[config.mk]
export PLATFORM = ihp-sg13g2
export DESIGN_NAME = round_judge
export DESIGN_NICKNAME = d
export VERILOG_FILES = /design/src/rtl/round_judge.sv
export SDC_FILE = /design/constraint.sdc
export NUM_CORES = 1
export LEC_CHECK = 0
export BUFFER_PORTS_ARGS = -buffer_cell sg13g2_buf_4
export CAP_MARGIN = 10
export CORE_ASPECT_RATIO = 0.9
export CORE_UTILIZATION = 60
export CTS_CLUSTER_DIAMETER = 60
export DETAILED_ROUTE_END_ITERATION = 10
export GPL_ROUTABILITY_DRIVEN = 1
export HOLD_SLACK_MARGIN = 0.05
export PLACE_DENSITY = 0.87
export SYNTH_ARGS = -nofsm -noshare
export SYNTH_HDL_FRONTEND = slang
export SYNTH_SLANG_ARGS = --single-unit
[constraint.sdc]
create_clock -name clk -period 4.1 [get_ports clk]
set_clock_uncertainty 0.2 [all_clocks]
set_input_delay 0.615 -clock clk [delete_from_list [all_inputs] [get_ports clk]]
set_output_delay 0.615 -clock clk [all_outputs]
set_load 0.01 [all_outputs]
[src/rtl/round_judge.sv]
// rtl/round_judge.sv - registered hit/miss judge, score keeping and game-over control
module round_judge #(
  parameter int MAX_LIVES = 3,
  parameter int CW        = 6
) (
  input  logic          clk,
  input  logic          reset,
  input  logic          start,
  input  logic [3:0]    mode,
  input  logic [CW-1:0] max_hits,
  input  logic [5:0]    time_left,
  input  logic          light_valid,
  input  logic [3:0]    light_pos,
  input  logic          key_valid,
  input  logic [3:0]    key,
  output logic [CW-1:0] score,
  output logic [CW-1:0] misses,
  output logic [CW-1:0] rounds,
  output logic [1:0]    lives_left,
  output logic          hit_pulse,
  output logic          miss_pulse,
  output logic          game_over
);

  typedef enum logic [2:0] {
    S_IDLE, S_WAIT_LIGHT, S_ARMED, S_HIT, S_MISSED, S_OVER
  } state_t;

  state_t        r_state;
  logic [3:0]    r_mode;
  logic [3:0]    r_target;
  logic          r_light_prev;
  logic [CW-1:0] r_score;
  logic [CW-1:0] r_misses;
  logic [CW-1:0] r_rounds;
  logic [1:0]    r_lives;
  logic          r_hit_pulse;
  logic          r_miss_pulse;
  logic          r_game_over;

  logic          w_lives_mode;
  logic          w_timed_mode;
  logic          w_cont_mode;
  logic          w_rounds_mode;
  logic          w_light_rise;
  logic          w_time_up;
  logic          w_end;
  logic [CW-1:0] w_score_inc;
  logic [CW-1:0] w_misses_inc;
  logic [CW-1:0] w_rounds_inc;
  logic [1:0]    w_lives_dec;

  // Unrecognised mode encodings fall through to normal play.
  assign w_lives_mode  = (r_mode == 4'b0010);
  assign w_timed_mode  = (r_mode == 4'b0100);
  assign w_cont_mode   = (r_mode == 4'b0001);
  assign w_rounds_mode = !(w_lives_mode || w_timed_mode);

  assign w_light_rise = light_valid && !r_light_prev;
  assign w_time_up    = w_timed_mode && (time_left == 6'd0) &&
                        (r_state inside {S_WAIT_LIGHT, S_ARMED, S_HIT, S_MISSED});

  assign w_score_inc  = (r_score  == {CW{1'b1}}) ? r_score  : r_score  + 1'b1;
  assign w_misses_inc = (r_misses == {CW{1'b1}}) ? r_misses : r_misses + 1'b1;
  assign w_rounds_inc = (r_rounds == {CW{1'b1}}) ? r_rounds : r_rounds + 1'b1;
  assign w_lives_dec  = (r_lives == 2'd0) ? 2'd0 : r_lives - 2'd1;

  // Judged at round completion; lives were already updated when the miss was taken.
  assign w_end = (w_rounds_mode && (w_rounds_inc >= max_hits)) ||
                 (w_cont_mode && (r_state == S_MISSED)) ||
                 (w_lives_mode && (r_lives == 2'd0));

  always_ff @(posedge clk or negedge reset) begin
    if (!reset) begin
      r_state      <= S_IDLE;
      r_mode       <= 4'b1000;
      r_target     <= 4'd0;
      r_light_prev <= 1'b0;
      r_score      <= '0;
      r_misses     <= '0;
      r_rounds     <= '0;
      r_lives      <= 2'(MAX_LIVES);
      r_hit_pulse  <= 1'b0;
      r_miss_pulse <= 1'b0;
      r_game_over  <= 1'b0;
    end else begin
      r_light_prev <= light_valid;
      r_hit_pulse  <= 1'b0;
      r_miss_pulse <= 1'b0;
      if (r_state != S_IDLE && !start) begin
        r_state     <= S_IDLE;
        r_game_over <= 1'b0;
      end else if (w_time_up) begin
        r_state     <= S_OVER;
        r_game_over <= 1'b1;
      end else begin
        case (r_state)
          S_IDLE: begin
            if (start) begin
              r_score  <= '0;
              r_misses <= '0;
              r_rounds <= '0;
              r_lives  <= 2'(MAX_LIVES);
              r_mode   <= mode;
              r_state  <= S_WAIT_LIGHT;
            end
          end
          S_WAIT_LIGHT: begin
            if (w_light_rise) begin
              r_target <= light_pos;
              r_state  <= S_ARMED;
            end
          end
          S_ARMED: begin
            if (key_valid && key == r_target) begin
              r_score     <= w_score_inc;
              r_hit_pulse <= 1'b1;
              r_state     <= S_HIT;
            end else if (key_valid || !light_valid) begin
              r_misses     <= w_misses_inc;
              r_miss_pulse <= 1'b1;
              if (w_lives_mode) r_lives <= w_lives_dec;
              r_state <= S_MISSED;
            end
          end
          S_HIT, S_MISSED: begin
            if (!light_valid) begin
              r_rounds <= w_rounds_inc;
              if (w_end) begin
                r_state     <= S_OVER;
                r_game_over <= 1'b1;
              end else begin
                r_state <= S_WAIT_LIGHT;
              end
            end
          end
          S_OVER: r_game_over <= 1'b1;
          default: r_state <= S_IDLE;
        endcase
      end
    end
  end

  assign score      = r_score;
  assign misses     = r_misses;
  assign rounds     = r_rounds;
  assign lives_left = r_lives;
  assign hit_pulse  = r_hit_pulse;
  assign miss_pulse = r_miss_pulse;
  assign game_over  = r_game_over;

endmodule

# ---- After elaboration in Yosys (flattened, before gate mapping)
# Index checks and enable logic that the tools add are counted.
# W data, S select, Z words.
dict set report classes {
  n_eq_ne 26
  add_sub_neg 4
  reduce_logical 33
  magnitude_cmp 1
  bitwise_logic 2
  muxes 40
}
# cell n
set ops {}
lappend ops {{$mux W6} 8}
lappend ops {{$pmux W6 S2} 3}
lappend ops {{$mux W3} 8}
lappend ops {{$add A6 B1 Y6 const B} 3}
lappend ops {{$eq A6 B6 Y1 const B} 3}
lappend ops {{$pmux W3 S5} 1}
lappend ops {{$reduce_and A7 Y1} 2}
lappend ops {{$mux W1} 13}
lappend ops {{$ne A2 B2 Y1 const B} 6}
lappend ops {{$ne A4 B4 Y1 const B} 3}
lappend ops {{$mux W2} 5}
lappend ops {{$reduce_and A5 Y1} 2}
lappend ops {{$logic_and A1 B1 Y1} 8}
lappend ops {{$reduce_and A4 Y1} 2}
lappend ops {{$reduce_bool A4 Y1} 2}
lappend ops {{$eq A3 B2 Y1 const B} 2}
lappend ops {{$eq A3 B3 Y1 const B} 2}
lappend ops {{$ge A6 B6 Y1} 1}
lappend ops {{$logic_not A6 Y1} 1}
lappend ops {{$reduce_and A6 Y1} 1}
lappend ops {{$ne A5 B2 Y1 const B} 1}
lappend ops {{$eq A4 B1 Y1 const B} 1}
lappend ops {{$eq A4 B2 Y1 const B} 1}
lappend ops {{$eq A4 B3 Y1 const B} 1}
lappend ops {{17 further kinds} 26}
dict set report totals {
  regBits 35
  output_inout_bits 23
  elab_cells 117
}

# ---- Depth between registers and ports, before layout
dict set report logic_depth {
  ltp_word 11
  mapped_depth 7
}

# ---- Least setup slack after synthesis
# Ideal clock, no wire load.
dict set report synth_path {
  path_kind {input to register}
  from {input port time_left[5]}
  to {register r_misses[0] (netlist: misses[0])}
  setup_slack_ns 2.379
  t_arrival_ns 1.403
  path_stages 7
  path_buffers 1
  cell_sequence {nor4_1 -> and4_1 -> buf_4 -> a21o_1 -> a21oi_2 -> o21ai_1 -> mux2_1}
}
dict set report synth_between {
  elab_chain_cells 5
}
# element line
set synth_lines {}
lappend synth_lines {{start: declaration} 11} ;# input logic [5:0] time_left,
lappend synth_lines {{$logic_not A6 Y1} 60} ;# assign w_time_up = w_timed_mode && (time_left == 6'd0) &&
lappend synth_lines {{$logic_and A1 B1 Y1 (2 in series)} 60}
lappend synth_lines {{$not A1 Y1 (no source line)} --}
lappend synth_lines {{$reduce_and A7 Y1 (no source line)} --}
lappend synth_lines {{end signal: assignment} 120} ;# r_misses <= w_misses_inc;
lappend synth_lines {{end: declaration} 34} ;# logic [CW-1:0] r_misses;
# Every way passes these cells.
# A chain may end at the register's enable or synchronous reset.

# ---- Worst setup path after layout
dict set report layout_path {
  from {input port time_left[5]}
  to {register r_misses[4] (netlist: misses[4])}
}
# Same word-level chain as after synthesis.

==> metrics.md <==
| Metric | Value |
|---|---|
| Critical path endpoint category | flip-flop |
| Hold_buf cts | 0 |
| Crit-path cells | buf_4 -> nor4_1 -> and4_1 -> a21o_1 -> a21oi_2 -> buf_1 -> a21oi_1 -> a21oi_1 |
| Hold Crit Class | flip-flop to flip-flop |
| Synth top cells by count | dfrbpq_1, a21oi_1, o21ai_1 |
| Startpoint types | input port |
| CP most frequent cell | a21oi_1 |
| Post-layout nets | 363 |
| Post-CTS Resized | 0 |
| Cell Int Power | 0.8587 mW |
| TNS Setup | 0 ns |
| Via/cell ratio | 6.264 |
| Final worst slack | 2.300 ns |
| TritonCTS buffer count | 9 |
| Avg WL per Cell | 23.67 um |
| Dpl cell area | 4779 um2 |
| Highest clock rate | 555.4 MHz |
| Least-Margin Pin Slew | 0.3636 ns |
| Antenna Cells | 0 |
| Buffers & Inverters on Critical Path | 2 |
| Total core area | 6496 um2 |
| Post-synthesis compound-gate area fraction | 18.84% |
| Number of cells on the critical path | 8 |
| Final Util | 76.01% |
| Overflow after GRT | 0 |
| Die area | 13690 um2 |
| Slowest cell on the critical path | and4_1 |
| Largest net degree at the start of global routing | 9 |
| CTS HTree Levels | 3 |
| Crit path kind | input port to flip-flop |
| Total number of vias | 2111 |
| RePlAce Congestion | 0.5175 |
| Fin crit period | 1.800 ns |
| Syn Nets | 292 |
| Flop pwr share | 52.1% |
| Initial drt markers | 135 |
| Crit path max-delay family | simple AND/OR/NAND/NOR gates |
| MaxCap Viol Count | 0 |
| Mean Syn Cell Area | 15.34 um2 |
| Final setup fails | 0 |
| Worst rel slew slack | 85.50% |
| Psw | 0.3531 mW |
| Port bufs | 51 |
| Share of layout cells above drive strength 1 | 21.07% |
| Hpwl dp | 6.390 mm |
| Initial antenna violation count | 0 |
| Count leader, synth | dfrbpq_1 |
| Io pins | 52 |
| Static leakage | 126.2 nW |
| Post-route ant nets | 0 |
| Initial Util | 62.09% |
| CTS tree | built |
| Post-synthesis cell count | 263 |
| Post-synthesis cell area | 4033 um2 |
| Post-route cell area | 4937 um2 |
| CTS Buffer Depth | 2 |
| First-pass GRT wire length | 13.00 mm |
| # rows | 20 |
| Die Wd | 121.4 um |
| Die height | 112.8 um |
| Sinks on Clock Net | 35 |
| Root buffer cell | buf_4 |
| Worst r2r path cells | 9 |
| # Post-CTS Setup Buffers | 0 |
| Combinational fraction of design power | 34.3% |
| Status | finished clean |
| Hold Path Cell Cnt | 2 |
| Layout area overhead | 22.40% |
| Largest family of logic cells by synthesized area | simple AND/OR/NAND/NOR gates |
| Synth top area share | 42.51% |
| CP Max Fanout | 8 |
| Primary FF master, synth | dfrbpq_1 |
| Clock power frac | 13.6% |
| Maximum vdd ir drop | 2274 uV |
| Clock transition at the registers of the reported paths | 0.04 ns |
| Total power | 1.212 mW |
| Final Hold Viols | 0 |
| Fraction of the mapped netlist area in simple logic gates | 26.23% |
| Synth unique cells | 35 |
| Worst Path Required | 4.00 ns |
| YS warnings | 1 |
| Sw frac | 29.14% |
| Register bit total from synthesis | 35 |
| Worst EP arrival | 1.70 ns |
| Unrepaired setup endpoints after global routing | no |
| Latest clock arrival within the worst-skew pair | 0.22 ns |
| Post-placement setup slack | 2.099 ns |
| Final Cycle Share | 43.91% |
| Worst reg-to-reg setup slack | 2.35 ns |
| Top post-synthesis cells by area | dfrbpq_1, a21oi_1, o21ai_1, mux2_1, nand3_1 |
| Total global-route track usage | 8.294% |
| Post-synthesis sequential area ratio | 42.51% |
| Mux contribution to synthesized area | 5.443% |
| Detailed-route wire length | 7.977 mm |
| Drt pass-1 iters | 4 |
| Pins Over Slew Limit | 0 |
| Residual DRC count | 0 |
| # Taps | 0 |
| Power Density | 245.5 nW/um2 |
| Vias in the first global route | 2172 |
| Area leader, netlist | dfrbpq_1 |
| Worst path max stage delay | 0.29 ns |
| Max-fanout violation count | 0 |
| XOR/XNOR share of the synthesized area | 1.799% |
==> power by group through the flow <==
stage	registers, mW	clock network [mW]	logic [mW]
5_1_grt	0.641	0.179	0.457
4_1_cts	0.632	0.167	0.414
2_1_floorplan	0.631	0	0.291
6_report	0.631	0.165	0.416
3_5_place_dp	0.637	0	0.411
3_3_place_gp	0.633	0	0.400
==> per-stage QoR <==
| stage | std cells | hold slack, ns |
|---|---|---|
| 3_5_place_dp | 323 | 0.07535 |
| 4_1_cts | 337 | 0.08663 |
| 3_3_place_gp | 323 | 0.07330 |
| 5_1_grt | 337 | 0.09758 |
| 2_1_floorplan | 263 | 0.08949 |
| 6_report | 337 | 0.08778 |
==> layer usage <==
layer	wire length (um)	track usage, %	vias to the layer above	part of all wire [%]
Metal2	4227	21.19	952	53
Metal4	203	0	0	2.5
Metal5	0	0	-	0
Metal1	-	-	1116	-
Metal3	3547	12.92	43	44
==> worst register-to-register path: stages, from the launching register on <==
cell and delay, ns:
dfrbpq_1 0.21, buf_1 0.13, buf_1 0.14, nor2_2 0.14, nand2_1 0.14, a21o_1 0.18
a21oi_2 0.09, buf_1 0.18, nand3_1 0.12, a21oi_1 0.08
==> final cells by class <==
class | instances | area [um2]
clock inverters | 5 | 27.22
multi-input cells | 204 | 2110
clock buffers | 9 | 130.6
inverters | 14 | 76.20
fillers | 313 | 1559
repair buffers | 70 | 878.2
flip-flops and latches | 35 | 1715
==> registers in the layout, summed over array words and instances, names as in the netlist <==
signal        count
r_target          4
miss_pulse        1
misses            6
score             6
rounds            6
hit_pulse         1
r_mode            4
lives_left        2
game_over         1
r_light_prev      1
r_state           3
==> path summary, 6_finish.rpt <==
| path | start | to |
|---|---|---|
| min | rounds[1] | rounds[1] |
| max reg2reg | r_state[2] | lives_left[1] |
| min in group asynchronous | reset | misses[3] |
| max | time_left[5] | misses[4] |
| min reg2reg | rounds[1] | rounds[1] |
| max in group asynchronous | reset | r_target[3] |
==> cell families (layout without fill, tap and decap cells) <==
group | Yosys count | count (layout)
simple gates | 111 | 111
compound gates | 76 | 76
flops | 35 | 35
buf+inv | 24 | 98
mux | 12 | 12
xor+xnor | 5 | 5
==> placed cells by master (no fill, tap or decap), types with 10 or more instances in the layout <==
cell,netlist,final
dfrbpq_1,35,35
buf_4,3,60
and2_1,11,11
nand3_1,17,17
nor2_1,10,10
mux2_1,11,11
nand2_1,19,19
nor2b_1,12,12
o21ai_1,24,24
a21oi_1,32,32
buf_1,2,19
inv_1,14,19
(Power assumes the default switching activity.)
